### config.mk
export PLATFORM = ihp-sg13g2
export DESIGN_NAME = return_stack
export DESIGN_NICKNAME = d
export VERILOG_FILES = /design/src/rtl/stack_pkg.sv /design/src/rtl/stack_regfile.sv /design/src/rtl/return_stack.sv
export SDC_FILE = /design/constraint.sdc
export NUM_CORES = 1
export LEC_CHECK = 0
export BUFFER_PORTS_ARGS = -buffer_cell sg13g2_buf_2
export CORE_ASPECT_RATIO = 1.4
export CORE_MARGIN = 20
export CORE_UTILIZATION = 35
export DETAILED_ROUTE_END_ITERATION = 10
export PLACE_DENSITY = 0.63
export RECOVER_POWER = 100
export REMOVE_ABC_BUFFERS = 1
export SLEW_MARGIN = 20
export SYNTH_ARGS = -nofsm -noshare
export SYNTH_HDL_FRONTEND = slang
export SYNTH_SLANG_ARGS = --single-unit
### constraint.sdc
create_clock -name clk -period 1.2 [get_ports clk]
set_clock_uncertainty 0.1 [all_clocks]
set_input_delay 0.24 -clock clk [delete_from_list [all_inputs] [get_ports clk]]
set_output_delay 0.24 -clock clk [all_outputs]
set_load 0.05 [all_outputs]
### src/rtl/stack_pkg.sv
// Shared operation encoding for the return stack controller and its storage.
package stack_pkg;

  typedef enum logic [1:0] {
    OP_NONE    = 2'd0,
    OP_PUSH    = 2'd1,
    OP_POP     = 2'd2,
    OP_REPLACE = 2'd3
  } op_e;

  // True for the ops that write din into storage.
  function automatic logic op_writes(op_e op);
    return (op == OP_PUSH) || (op == OP_REPLACE);
  endfunction

endpackage

### src/rtl/stack_regfile.sv
// Return stack storage: DEPTH x WIDTH, single write port, async read of the top entry.
module stack_regfile
  import stack_pkg::*;
#(
  parameter int unsigned WIDTH = 12,
  parameter int unsigned DEPTH = 8,
  parameter int unsigned AW    = 3
) (
  input  logic             clk,
  input  op_e              op,
  input  logic [AW-1:0]    push_addr,
  input  logic [AW-1:0]    top_addr,
  input  logic [WIDTH-1:0] wdata,
  output logic [WIDTH-1:0] rdata
);

  logic [WIDTH-1:0] mem [DEPTH];
  logic [AW-1:0]    waddr;

  // A push lands one above the top; a replace overwrites the top itself.
  assign waddr = (op == OP_PUSH) ? push_addr : top_addr;

  always_ff @(posedge clk) begin
    if (op_writes(op)) begin
      mem[waddr] <= wdata;
    end
  end

  assign rdata = mem[top_addr];

endmodule

### src/rtl/return_stack.sv
// Hardware return-address stack with sticky overflow/underflow flags.
module return_stack
  import stack_pkg::*;
#(
  parameter int unsigned WIDTH = 12,
  parameter int unsigned DEPTH = 8
) (
  input  logic                       clk,
  input  logic                       rst,
  input  logic                       push,
  input  logic                       pop,
  input  logic                       flush,
  input  logic                       clr_err,
  input  logic [WIDTH-1:0]           din,
  output logic [WIDTH-1:0]           dout,
  output logic [$clog2(DEPTH+1)-1:0] count,
  output logic                       empty,
  output logic                       full,
  output logic                       overflow,
  output logic                       underflow
);

  localparam int unsigned CW = $clog2(DEPTH + 1);
  localparam int unsigned AW = $clog2(DEPTH);
  localparam logic [CW-1:0] DEPTH_C = CW'(DEPTH);

  op_e           op;
  logic [CW-1:0] count_nxt;
  logic          ovf_det;
  logic          unf_det;
  logic [AW-1:0] push_addr;
  logic [AW-1:0] top_addr;
  logic [WIDTH-1:0] rdata;

  // Request decode; flush dominates and never raises an error.
  always_comb begin
    op        = OP_NONE;
    count_nxt = count;
    ovf_det   = 1'b0;
    unf_det   = 1'b0;
    if (flush) begin
      count_nxt = '0;
    end else if (push && pop) begin
      if (count != '0) op = OP_REPLACE;
      else             unf_det = 1'b1;
    end else if (push) begin
      if (count < DEPTH_C) begin
        op        = OP_PUSH;
        count_nxt = count + CW'(1);
      end else begin
        ovf_det = 1'b1;
      end
    end else if (pop) begin
      if (count != '0) begin
        op        = OP_POP;
        count_nxt = count - CW'(1);
      end else begin
        unf_det = 1'b1;
      end
    end
  end

  // Pointer and sticky flags; a same-cycle error beats clr_err.
  always_ff @(posedge clk or posedge rst) begin
    if (rst) begin
      count     <= '0;
      overflow  <= 1'b0;
      underflow <= 1'b0;
    end else begin
      count     <= count_nxt;
      overflow  <= ovf_det | (overflow & ~clr_err);
      underflow <= unf_det | (underflow & ~clr_err);
    end
  end

  assign push_addr = AW'(count);
  assign top_addr  = AW'(count - CW'(1));

  stack_regfile #(
    .WIDTH (WIDTH),
    .DEPTH (DEPTH),
    .AW    (AW)
  ) u_regfile (
    .clk       (clk),
    .op        (op),
    .push_addr (push_addr),
    .top_addr  (top_addr),
    .wdata     (din),
    .rdata     (rdata)
  );

  assign dout  = (count != '0) ? rdata : '0;
  assign empty = (count == '0);
  assign full  = (count == DEPTH_C);

endmodule

### ihp-sg13g2_excerpts/config.mk
# From ihp-sg13g2/config.mk (excerpt)
# A value set with ?= is a default, which the design's own settings replace.
export DONT_USE_CELLS += \
sg13g2_lgcp_1 \
sg13g2_sighold \
sg13g2_slgcp_1 \
sg13g2_dfrbp_2
export CORE_MARGIN ?= 17.5
export PLACE_DENSITY ?= 0.65
export MIN_ROUTING_LAYER    ?= Metal2
export MAX_ROUTING_LAYER    ?= Metal5
### ihp-sg13g2_excerpts/tech.lef
# From ihp-sg13g2/lef/sg13g2_tech.lef (excerpt)
LAYER Metal2
  TYPE ROUTING ;
  DIRECTION VERTICAL ;
  PITCH 0.48 ;
  WIDTH 0.20 ;
END Metal2
LAYER Metal3
  TYPE ROUTING ;
  DIRECTION HORIZONTAL ;
  PITCH 0.42 ;
  WIDTH 0.20 ;
END Metal3
LAYER Metal4
  TYPE ROUTING ;
  DIRECTION VERTICAL ;
  PITCH 0.48 ;
  WIDTH 0.20 ;
END Metal4
LAYER Metal5
  TYPE ROUTING ;
  DIRECTION HORIZONTAL ;
  PITCH 0.42 ;
  WIDTH 0.20 ;
END Metal5
# From ihp-sg13g2/lef/sg13g2_stdcell.lef (excerpt)
SITE CoreSite
  CLASS CORE ;
  SIZE 0.48 BY 3.78 ;
END CoreSite
### ihp-sg13g2_excerpts/setRC.tcl
# From ihp-sg13g2/setRC.tcl (excerpt)
# Resistance in kohm and capacitance in pF, per um of wire. Final timing uses extracted values instead.
set_layer_rc -layer Metal2 -resistance 2.53519E-03 -capacitance 1.69121E-04
set_layer_rc -layer Metal3 -resistance 1.54329E-03 -capacitance 1.82832E-04
set_layer_rc -layer Metal4 -resistance 6.31424E-04 -capacitance 1.66454E-04
set_layer_rc -layer Metal5 -resistance 6.84051E-04 -capacitance 8.57431E-05
set_wire_rc -signal -resistance 2.07259E-03 -capacitance 1.73072E-04
set_wire_rc -clock -resistance 2.48603E-03 -capacitance 1.44812E-04
### ihp-sg13g2_excerpts/cells.lib
/* An excerpt, not the whole library; the values are those that the flow read. Cells: for some kinds
   of gate, the type with the most instances after synthesis of run 1. Some cells of the worst setup
   path after synthesis of run 1 are included. Delay tables are given for some arcs of that path,
   cut to the rows and columns near its slews and loads. Of an arc's conditions, only those that set
   its delay on the path are kept. Everything else is left out. */
/* ihp-sg13g2/lib/sg13g2_stdcell_typ_1p20V_25C.lib */
library (sg13g2_stdcell_typ_1p20V_25C) {
  delay_model : table_lookup;
  capacitive_load_unit (1,pf);
  leakage_power_unit : "1pW";
  time_unit : "1ns";
  voltage_unit : "1V";
  nom_temperature : 25;
  nom_voltage : 1.2;
  operating_conditions (sg13g2_stdcell_typ_1p20V_25C) {
    process : 1;
    temperature : 25;
    voltage : 1.2;
  }
  lu_table_template (TIMING_DELAY_7x7ds1) {
    variable_1 : input_net_transition;
    variable_2 : total_output_net_capacitance;
  }
  cell (sg13g2_a221oi_1) {
    area : 14.5152;
    pin (Y) {
      direction : "output";
      function : "!((A1*A2)+(B1*B2)+C1)";
      max_capacitance : 0.3;
      timing () {
        related_pin : "B2";
        timing_sense : negative_unate;
        timing_type : combinational;
        when : "(A1 * !A2 * B1 * !C1)";
        cell_rise (TIMING_DELAY_7x7ds1) {
          index_1 ("0.0186, 0.0966");
          index_2 ("0.039, 0.0648");
          values ( \
            "0.444153, 0.670791", \
            "0.475176, 0.70241" \
          );
        }
      }
    }
    pin (A1) {
      direction : "input";
      capacitance : 0.00296655;
    }
    pin (A2) {
      direction : "input";
      capacitance : 0.00300247;
    }
    pin (B1) {
      direction : "input";
      capacitance : 0.00292453;
    }
    pin (B2) {
      direction : "input";
      capacitance : 0.00302059;
    }
    pin (C1) {
      direction : "input";
      capacitance : 0.0028559;
    }
  }
  cell (sg13g2_buf_1) {
    area : 7.2576;
    cell_leakage_power : 110.317;
    pin (X) {
      direction : "output";
      function : "A";
      max_capacitance : 0.3;
    }
    pin (A) {
      direction : "input";
      capacitance : 0.00226339;
    }
  }
  cell (sg13g2_buf_4) {
    area : 14.5152;
    pin (X) {
      direction : "output";
      function : "A";
      max_capacitance : 1.2;
      timing () {
        related_pin : "A";
        timing_sense : positive_unate;
        timing_type : combinational;
        cell_rise (TIMING_DELAY_7x7ds1) {
          index_1 ("0.0186, 0.0966, 0.174");
          index_2 ("0.001, 0.0936, 0.156");
          values ( \
            "0.0708627, 0.146472, 0.190494", \
            "0.112562, 0.189354, 0.233147", \
            "0.142069, 0.221334, 0.264958" \
          );
        }
      }
    }
    pin (A) {
      direction : "input";
      capacitance : 0.00370215;
    }
  }
  cell (sg13g2_buf_8) {
    area : 23.5872;
    pin (X) {
      direction : "output";
      function : "A";
      max_capacitance : 2.4;
      timing () {
        related_pin : "A";
        timing_sense : positive_unate;
        timing_type : combinational;
        cell_rise (TIMING_DELAY_7x7ds1) {
          index_1 ("0.174, 0.3294, 0.6408");
          index_2 ("0.001, 0.1872, 0.312");
          values ( \
            "0.118276, 0.194256, 0.23788", \
            "0.153844, 0.234287, 0.277558", \
            "0.202884, 0.292883, 0.335451" \
          );
        }
      }
    }
    pin (A) {
      direction : "input";
      capacitance : 0.00856578;
    }
  }
  cell (sg13g2_dfrbpq_1) {
    area : 48.9888;
    cell_leakage_power : 510.516;
    pin (Q) {
      direction : "output";
      function : "IQ";
      max_capacitance : 0.3;
      timing () {
        related_pin : "CLK";
        timing_sense : non_unate;
        timing_type : rising_edge;
        cell_rise (TIMING_DELAY_7x7ds1) {
          index_1 ("0.0186, 0.0966");
          index_2 ("0.039, 0.0648, 0.108");
          values ( \
            "0.264872, 0.336742, 0.456284", \
            "0.303134, 0.374646, 0.494267" \
          );
        }
      }
    }
    pin (CLK) {
      direction : "input";
      capacitance : 0.00276968;
    }
    pin (D) {
      direction : "input";
      capacitance : 0.00141962;
    }
    pin (RESET_B) {
      direction : "input";
      capacitance : 0.00508666;
    }
    ff (IQ,IQN) {
      clear : "RESET_B'";
      clocked_on : "CLK";
      next_state : "D";
    }
  }
  cell (sg13g2_mux2_1) {
    area : 18.144;
    cell_leakage_power : 246.339;
    pin (X) {
      direction : "output";
      function : "(!S*A0)+(S*A1)";
      max_capacitance : 0.3;
    }
    pin (A0) {
      direction : "input";
      capacitance : 0.00278055;
    }
    pin (A1) {
      direction : "input";
      capacitance : 0.00288461;
    }
    pin (S) {
      direction : "input";
      capacitance : 0.00505031;
    }
  }
  cell (sg13g2_nand3_1) {
    area : 9.072;
    pin (Y) {
      direction : "output";
      function : "!(A*B*C)";
      max_capacitance : 0.3;
      timing () {
        related_pin : "A";
        timing_sense : negative_unate;
        timing_type : combinational;
        cell_fall (TIMING_DELAY_7x7ds1) {
          index_1 ("0.0186, 0.0966");
          index_2 ("0.001, 0.0234");
          values ( \
            "0.0439296, 0.180243", \
            "0.0694206, 0.217081" \
          );
        }
      }
    }
    pin (A) {
      direction : "input";
      capacitance : 0.00287977;
    }
    pin (B) {
      direction : "input";
      capacitance : 0.00300949;
    }
    pin (C) {
      direction : "input";
      capacitance : 0.00297917;
    }
  }
  cell (sg13g2_o21ai_1) {
    area : 9.072;
    cell_leakage_power : 126.64;
    pin (Y) {
      direction : "output";
      function : "!((A1+A2)*B1)";
      max_capacitance : 0.3;
    }
    pin (A1) {
      direction : "input";
      capacitance : 0.00337155;
    }
    pin (A2) {
      direction : "input";
      capacitance : 0.0033406;
    }
    pin (B1) {
      direction : "input";
      capacitance : 0.00320963;
    }
  }
}
After elaboration in Yosys (flattened, before gate mapping)
Memories as Yosys holds them, arrays and structs flattened.
Cells that the tools add are included.
{ "op_classes": {"add_sub_neg": 2, "order_cmp": 1, "eq_ne": 5, "n_mux": 26, "bitwise": 5, "n_reduce_logical": 7} }
{ "op_table": {"columns": ["operator", "count"], "rows": [
  ["2-to-1 mux 4 bit", 6],
  ["2-to-1 mux 1 bit", 12],
  ["2-to-1 mux 12 bit", 1],
  ["2-to-1 mux 2 bit", 6],
  ["nonzero test 3 bit", 2],
  ["adder 4 x 1 -> 4 bit, second input constant", 1],
  ["equality test 4 bit, second input constant", 1],
  ["logical NOT 4 bit", 1],
  ["< comparator 4 bit, second input constant", 1],
  ["AND reduction 4 bit", 1],
  ["nonzero test 4 bit", 1],
  ["subtractor 4 x 1 -> 4 bit, second input constant", 1],
  ["2-to-1 mux 3 bit", 1],
  ["!= test 3 x 1 -> 1 bit, second input constant", 1],
  ["AND 1 bit", 2],
  ["equality test 2 x 1 -> 1 bit, second input constant", 1],
  ["equality test 2 bit, second input constant", 1],
  ["!= test 2 bit, second input constant", 1],
  ["OR 1 bit", 2],
  ["logical AND 1 bit", 1],
  ["logical OR 1 bit", 1],
  ["NOT 1 bit", 1]
]} }
{ "word_totals": {"regBits": 6, "mem_bits_rw": 96, "in_bits": 18, "output_inout_bits": 20, "elab_cells": 50, "memories": 1} }
{ "memory_table": {"columns": ["memory", "depth", "word_bits", "read_ports", "rd_clocked_by_memory_dff", "write_ports", "line", "rtl"], "rows": [
  ["u_regfile.mem", 8, 12, 1, 0, 1, "stack_regfile.sv:17", "logic [WIDTH-1:0] mem [DEPTH];"]
]} }

Longest topological paths before layout
Gate-level depths: netlist of run 1.
{ "depth": {"word_depth": 10, "ltp_mapped": 7, "depth_no_buf": 4} }

By module
From an unflattened synthesis of run 1, not the netlist that was laid out.
{ "hier_totals": {"cells_unflattened": 341, "hier_area_um2": 9037.5} }
{ "by_module_without_submodules": {"columns": ["mod", "instances", "cells_each", "area_each_um2", "seq_area_each_um2"], "rows": [
  ["stack_regfile", 1, 271, 8114.0, 4702.9],
  ["return_stack", 1, 70, 923.5, 293.9]
]} }

Worst setup path after synthesis of run 1
Ideal clock, no wire load.
{ "synth_timing": {"path_type": "register to output", "start": "reg count[0]", "end": "out dout[2]", "arrival_time_ps": 1471, "t_required_ps": 860, "setup_slack_ps": -611, "path_stages_with_launch": 7, "n_path_buf": 4, "cell_sequence": "dfrbpq_1 buf_8 buf_4 buf_4 buf_2 nand3_1 a221oi_1"} }
{ "synth_between": {"elab_chain_cells": 3, "elab_cells_between_ends": 4, "classes_between": "1 x add/sub; 1 x mux; 1 x reduce/logical; 1 x memory"} }
{ "synth_rtl": {"columns": ["element", "line", "rtl"], "rows": [
  ["start: declaration", "return_stack.sv:16", "output logic [$clog2(DEPTH+1)-1:0] count,"],
  ["start signal: assignment", "return_stack.sv:70", "count <= count_nxt;"],
  ["subtractor 4 x 1 -> 4 bit", "return_stack.sv:77", "assign top_addr = AW'(count - CW'(1));"],
  ["memory read (8 x 12 bit)", null, null],
  ["2-to-1 mux 12 bit *", "return_stack.sv:92", "assign dout = (count != '0) ? rdata : '0;"],
  ["end: declaration", "return_stack.sv:15", "output logic [WIDTH-1:0] dout,"]
]} }
Mark *: on every way between the ends. The rest lies on a longest branch, timed or not.

Worst setup path after layout of run 1
{ "layout_timing": {"start": "reg count[0]", "end": "mem u_regfile.mem[6][3]"} }
{ "layout_between": {"elab_chain_cells": 10, "elab_cells_between_ends": 16, "classes_between": "1 x add/sub; 1 x order compare; 2 x eq/ne; 10 x mux; 2 x reduce/logical"} }
{ "layout_rtl": {"columns": ["element", "line"], "rows": [
  ["branches (longest 10 deep; another with < comparator 4 bit)", null],
  ["end: declaration", "stack_regfile.sv:17"]
]} }
Several ways; the timed one is not identified.

Use of the excerpt's cells after synthesis of run 1
{ "synth_cells_by_type": {"columns": ["cell", "count", "total_area_um2"], "rows": [
  ["mux2_1", 108, 1959.6],
  ["dfrbpq_1", 102, 4996.9],
  ["o21ai_1", 19, 172.4],
  ["buf_1", 17, 123.4],
  ["buf_8", 12, 283.0],
  ["a221oi_1", 11, 159.7],
  ["nand3_1", 6, 54.4],
  ["buf_4", 4, 58.1],
  ["types not in the excerpt (23)", 118, 1463.7],
  ["total", 397, 9271.1]
]} }

Cell delays on the worst setup path before layout of run 1
Ideal clock, no wire load.
{ "synth_launch": {"path_type": "register to output", "launch_clock_arrival_ns": 0.0000} }
{ "synth_arcs": {"columns": ["cell", "pins", "edge_in_out", "input_transition_ns", "load_pF", "cell_delay_ns", "t_out_ns"], "rows": [
  ["dfrbpq_1", "CLK->Q", "rise->rise", 0.0000, 0.0587, 0.3107, 0.3107],
  ["buf_8", "A->X", "rise->rise", 0.2446, 0.0262, 0.1450, 0.4557],
  ["buf_4", "A->X", "rise->rise", 0.0369, 0.0570, 0.1266, 0.5822],
  ["buf_4", "A->X", "rise->rise", 0.0727, 0.0447, 0.1358, 0.7180],
  ["buf_2", "A->X", "rise->rise", 0.0620, 0.0302, 0.1219, 0.8400],
  ["nand3_1", "A->Y", "rise->fall", 0.0726, 0.0030, 0.0742, 0.9141],
  ["a221oi_1", "B2->Y", "fall->rise", 0.0587, 0.0500, 0.5568, 1.4710]
]} }
{ "synth_capture": {"arrival_time_ns": 1.4710, "t_required_ns": 0.8600, "setup_slack_ns": -0.6110} }

==> results of run 1 <==
[synthesized netlist by cell type, drive strengths merged, types with 4 or more instances]
cell,n
mux2,108
dfrbpq,102
buf,43
o21ai,19
a21oi,13
a22oi,13
nand2b,12
a221oi,11
mux4,10
nand2,10
nor2,8
nor3,8
inv,7
nand3b,7
nor2b,7
nand3,6
and2,5
or3,4
[flip-flops by register name (all words and copies together), names as in the netlist]
register	flops
count	4
underflow	1
u_regfile.mem	96
overflow	1
[metrics by stage]
| stage | setup slack [ns] | TNS (ns) | total power [uW] | area (sq um) | utilization |
|---|---|---|---|---|---|
| floorplan | -1.17 | -88.60 | 5630 | 9370 | - |
| global placement | -0.178 | -14.50 | 5870 | 10800 | 0.415 |
| detailed placement | -0.215 | -19.31 | 5890 | 10800 | 0.415 |
| CTS | -0.476 | -24.77 | 9020 | 12200 | 0.470 |
| global route | -0.577 | -50.14 | 9290 | 12500 | 0.483 |
| finish | -0.453 | -39.19 | 9030 | 12500 | 0.483 |
[layout make-up]
class | instances | area [sq um]
inverters | 7 | 38.1
flip-flops and latches | 102 | 5000
multi-input cells | 244 | 3730
clock buffers | 17 | 749
tie cells | 96 | 697
repair buffers | 140 | 2270
clock inverters | 10 | 54.4
fillers | 1450 | 13400
[final timing paths]
kind	endpoint	cells past startpoint
max in group asynchronous	count[2]	2
min in group asynchronous	count[3]	2
hold / removal	u_regfile.mem[7][3]	2
setup / recovery	u_regfile.mem[6][3]	10
hold reg to reg	overflow	2
setup reg to reg	u_regfile.mem[6][3]	10
[worst max-delay path, stage by stage (launching register included)]
cell      delay (ns)
dfrbpq_2        0.22
buf_2           0.10
buf_8           0.09
buf_8           0.08
buf_16          0.07
or3_1           0.15
a21o_2          0.19
or3_2           0.25
buf_4           0.11
buf_8           0.07
mux2_1          0.12
[routing by layer]
layer   wire [microns]  part of all wire
Metal2            9860              0.56
Metal3            7360              0.42
Metal4             503             0.028
Metal5               0                 0
[what timing repair did]
item                                    in CTS  in global routing
pin swaps                                   16                 22
resized for setup                           70                 42
setup buffers                               13                 17
endpoints found under the hold margin        1                  0
hold buffers                                 1                  0
endpoints found under the setup margin     115                117
[cells by family (layout without fill, tap and decap cells)]
logic type / Yosys count / count (layout) / synth area share
compound gates: 57 / 57 / 0.0665
simple gates: 69 / 69 / 0.0734
flops: 102 / 102 / 0.539
mux: 118 / 118 / 0.252
buf+inv: 50 / 174 / 0.0679
other cells: 1 / 96 / 0.000783
[power by group through the flow]
stage	combinational (uW)	clock (uW)	sequential (uW)
5_1_grt	885	3210	5200
4_1_cts	754	3080	5180
6_report	816	3040	5180
3_3_place_gp	659	0	5210
3_5_place_dp	670	0	5220
2_1_floorplan	425	0	5200
==> flow_summary.toml, run 1 <==
[pwr]
ir_drop_uv = 6710
seqPwrFrac = 0.573
p_clk_frac = 0.336
switching_share = 0.162
power_frac_comb = 0.090
p_switching_uw = 1470
p_int_uw = 7560
leakagePower_uw = 0.944
p_per_area_mw_per_mm2 = 720

[logic_synthesis]
mappedNetlistArea_sq_mm = 0.00927
yosysSeqAreaShare = 0.539
synth_top_area_cell = "dfrbpq_1"
synth_area_per_cell_sq_um = 23.4
yosys.area.top_type_share = 0.539
synth_cell_types = 31
ys_warn_count = 1
ys_top_cells_by_area = "dfrbpq_1, mux2_1, mux4_1, buf_8, o21ai_1"
synthFlopType = "dfrbpq_1"
synth-seq-cells = 102
synthCells = 397

[critical_path]
end_kind = "flop"
worstPathMaxFanout = 7
rrSetupSlack_ns = -0.45
cp-start-kind = "flop"
critPathLaunch = "count[0]"
critPathKind = "flop to flop"
r2r-start = "count[0]"
arrival_ns = 1.74
worstPathRequired_ns = 1.28

[floorplanning]
die_area_sq_mm = 0.0413
die_y_microns = 233
die_w_microns = 178
io_pins = 38
n_tap_cell = 0
initial_core_util = 0.357
core_sq_mm = 0.0259
rows = 50

[placed_design]
port_buffers = 37
dpl.cell_count = 566
hpwl_microns = 12800
place_congestion = 0.475

[clocking]
htree_levels = 4
clockRootBuffer = "buf_8"
cts_sinks = 102
clock_latency_ns = 0.30
cts_tree = "built"
clk_pin_slew_worst_paths_ns = 0.03
numCtsBuffers = 17
clockBufferDepth = 2

[drt]
first_pass_iters = 4
vias_per_cell = 5.81
via_count = 3578
drt_iter0_drc = 166
drtAntennaViolNets = 0
wl_microns = 17700
routedWlPerCell_microns = 28.8
drc_errors = 0

[sta]
worst_slack_ns = -0.453
hold_slack_ns = 0.0868
rsz0062_at_grt = "true"
worst_slew_pin_slew_ns = 0.185
relSlewSlack = 0.926
slew_viol_final = 0
setup_viol = 113
fin_crit_sh = 1.38
clock.fmax_mhz = 605
hold_violations = 0
fin_crit_ns = 1.65
drv_fanout = 1

[status]
violations = "max-fanout violations, negative setup slack"
outcome = "complete, but fails checks"

[layout]
layout-drive-gt1-share = 0.255
fin_nets = 626
stdcell_count = 616
synthToLayoutAreaGrowth_pct = 35.3
antenna_cells = 0
layout_common_cells = "mux2_1, dfrbpq_1, tiehi, buf_8, buf_2"
layout_commonest_cell = "mux2_1"

[global_routing]
busiest_layer = "Metal2"
first_global_vias = 3792
metal3_usage = 0.0892
grt_use_metal2 = 0.156
grt_pass1_wl_microns = 27100
antenna_found_initial = 0
grtUsagemetal4 = 0
grt-ovfl-total = 0
track_usage = 0.0597
grt_max_degree = 17

[min_path]
hold_path.class = "primary input to flop"
min_from = "din[3]"

[job]
max_cap_viol_count = 0
Power figures use the tool's default switching activity.
==> run 2, diff against run 1 <==
--- a/config.mk
+++ b/config.mk
@@ -6,14 +6,17 @@
 export NUM_CORES = 1
 export LEC_CHECK = 0
 export BUFFER_PORTS_ARGS = -buffer_cell sg13g2_buf_2
+export CELL_PAD_IN_SITES_DETAIL_PLACEMENT = 2
+export CELL_PAD_IN_SITES_GLOBAL_PLACEMENT = 2
 export CORE_ASPECT_RATIO = 1.4
 export CORE_MARGIN = 20
 export CORE_UTILIZATION = 35
 export DETAILED_ROUTE_END_ITERATION = 10
-export PLACE_DENSITY = 0.63
+export PLACE_DENSITY = 0.77
 export RECOVER_POWER = 100
 export REMOVE_ABC_BUFFERS = 1
 export SLEW_MARGIN = 20
 export SYNTH_ARGS = -nofsm -noshare
 export SYNTH_HDL_FRONTEND = slang
+export SYNTH_HIERARCHICAL = 1
 export SYNTH_SLANG_ARGS = --single-unit
==> run 2 against run 1 <==
Compared with the run above:
- via count is 9.3% lower
- sequential share of layout area rose by 1.1 points
- die area fell by 2.0%
- worst hold slack better by 0.0050 ns
- critical endpoint is now dout[1]
- combinational power rose to 3.8 times the previous value
- synthesized area decreased by 2.5%
- flip-flop and latch count unchanged
- clock-buffer cell count unchanged
- final cell count down 8.6%
- the flow still finishes with violations (max-fanout violations, negative setup slack)
- utilization is 0.32 points higher
- highest routed layer unchanged
- non-clock buffer count fell by 19
- routed wire length is 11% higher
==> flow_summary.toml, run 2 <==
[global_routing]
track_usage = 0.0674
first_global_vias = 3776
antenna_found_initial = 0
grt_max_degree = 17
grt_pass1_wl_microns = 29400
grt-ovfl-total = 0

[layout]
largest_reg_flops = 96
synthToLayoutAreaGrowth_pct = 35.0
layout_common_cells = "mux2_1, dfrbpq_1, tiehi, buf_8, buf_1"
stdcell_count = 563
antenna_cells = 0
post-route-cell-area_sq_mm = 0.0122
seq_area_sq_mm = 0.00500
nFillCells = 1436
largest_register = "u_regfile/mem"
layout-drive-gt1-share = 0.233
top_regs = "u_regfile/mem x96, count x4"
multi_input_area_sq_mm = 0.00374
layout_commonest_cell = "mux2_1"
fin_nets = 573

[sta]
hold_violations = 0
drv_fanout = 1
clock.fmax_mhz = 533
relSlewSlack = 0.910
worst_slew_pin_slew_ns = 0.226
rsz0062_at_grt = "true"
worst_slack_ns = -0.675
fin_crit_sh = 1.56
fin_crit_ns = 1.87
slew_viol_final = 0
setup_viol = 113

[logic_synthesis]
synthTopCellsByCount = "mux2_1, dfrbpq_1, mux4_1"
yosysSeqAreaShare = 0.553
synthFlopType = "dfrbpq_1"
mappedNetlistArea_sq_mm = 0.00904
synth_top_area_cell = "dfrbpq_1"
yosys.area.top_type_share = 0.553
ys_warn_count = 4
yosysMostFrequentCell = "mux2_1"
synthCells = 341
ys_top_cells_by_area = "dfrbpq_1, mux2_1, mux4_1, buf_8, and2_1"
synth-seq-cells = 102
synth_cell_types = 33
synth_area_per_cell_sq_um = 26.5

[clocking]
numCtsBuffers = 17
clock_latency_ns = 0.30
htree_levels = 4
cts_sinks = 102
cts_tree = "built"
clockRootBuffer = "buf_8"
clk_pin_slew_worst_paths_ns = 0.03
clockBufferDepth = 2

[critical_path]
end_kind = "primary output"
critPathKind = "flop to primary output"
worstPathRequired_ns = 0.86
critPathMaxStageDelay_ns = 0.23
worst_path_max_delay_cell = "mux4_1"
crit_chain = "nor2_2 > xor2_1 > buf_8 > buf_16 > mux4_1 > mux2_1 > and2_2 > buf_8"
worstPathMaxFanout = 6
crit_path_frequent_cell = "buf_8"
cp-start-kind = "flop"
reg2reg_depth = 20
arrival_ns = 1.53

[floorplanning]
core_sq_mm = 0.0251
die_y_microns = 230
n_tap_cell = 0
die_area_sq_mm = 0.0405
initial_core_util = 0.360
rows = 49
io_pins = 38
die_w_microns = 176

[placed_design]
port_buffers = 37
post_dp_cell_area_sq_mm = 0.0106
hpwl_microns = 13100
dpl.cell_count = 507
place_congestion = 0.488

[job]
max_cap_viol_count = 0

[status]
violations = "max-fanout violations, negative setup slack"
outcome = "complete, but fails checks"

[drt]
routedWlPerCell_microns = 34.9
via_count = 3246
vias_per_cell = 5.77
wl_microns = 19700
drtAntennaViolNets = 0
first_pass_iters = 4
drc_errors = 0
drt_iter0_drc = 142

[min_path]
hold_path.class = "primary input to flop"
hold_path_depth = 2

[pwr]
leakagePower_uw = 0.905
p_per_area_mw_per_mm2 = 1080
power_uw = 13100
ir_drop_uv = 14700
[run 2: cell count changes in the layout (fill, tap and decap cells not counted), sizes merged, moves of 9 or more]
cell / change
mux4: +14
a221oi: -9
buf: -19
a22oi: -12
o21ai: -13
[run 2: cells by family (layout without fill, tap and decap cells)]
group,Yosys count,count (layout),synth area share
DFF,102,102,0.553
other,1,96,0.000803
xor gates and xnor gates,3,3,0.00482
AOI/OAI and AO/OA,16,16,0.0187
buffers and inverters,28,155,0.0400
muxes,136,136,0.326
and+or+nand+nor,55,55,0.0566
[run 2: repair_timing]
item	CTS	global route
pin swaps	8	11
endpoints found under the hold margin	1	0
resized for setup	66	26
hold buffers	1	0
setup buffers	26	7
endpoints found under the setup margin	117	116
[run 2: worst paths after layout]
check / startpoint / to / slack [ns]
setup / recovery: count[1] / dout[1] / -0.67
hold / removal: din[9] / u_regfile/mem[6][9] / 0.09
setup reg to reg: count[0] / count[2] / -0.65
hold reg to reg: overflow / overflow / 0.20
max in group asynchronous: rst / count[2] / 0.76
min in group asynchronous: rst / count[1] / 0.22
[run 2: area by class of cell]
class / instances / share of cell area
sequential: 102 / 0.410
tie: 96 / 0.0571
multi-input combinational: 210 / 0.306
inverter: 7 / 0.00342
timing repair buffer: 121 / 0.157
clock buffer: 17 / 0.0614
clock inverter: 10 / 0.00446
[run 2: per-layer routing]
layer   wire, microns  global-route usage  vias to the layer above
Metal3           7520              0.0926                       23
Metal2          12000               0.189                     1525
Metal5              0                   0                        -
Metal1              -                   -                     1698
Metal4            135            0.000681                        0
[run 2: power breakdown]
group          switching, uW  total (uW)  internal [uW]
registers                485        6970           6480
clock network           1040        3070           2020
logic                   1110        3110           1990
[run 2: metrics by stage]
stage,util,setup WS (ns),TNS (ns),hold slack [ns]
4_1_cts,0.479,-0.677,-51.80,0.0659
5_1_grt,0.487,-0.816,-77.23,0.0644
2_1_floorplan,-,-1.98,-204.50,0.193
6_report,0.487,-0.675,-63.40,0.0918
3_3_place_gp,0.423,-0.400,-35.76,0.186
3_5_place_dp,0.423,-0.399,-37.70,0.188
[run 2: worst max-delay path, delay by kind of cell (launching register included)]
kind	cells	cell delay, ns
buf+inv	3	0.32
mux	2	0.36
flops	1	0.19
simple gates	2	0.18
xor+xnor	1	0.18
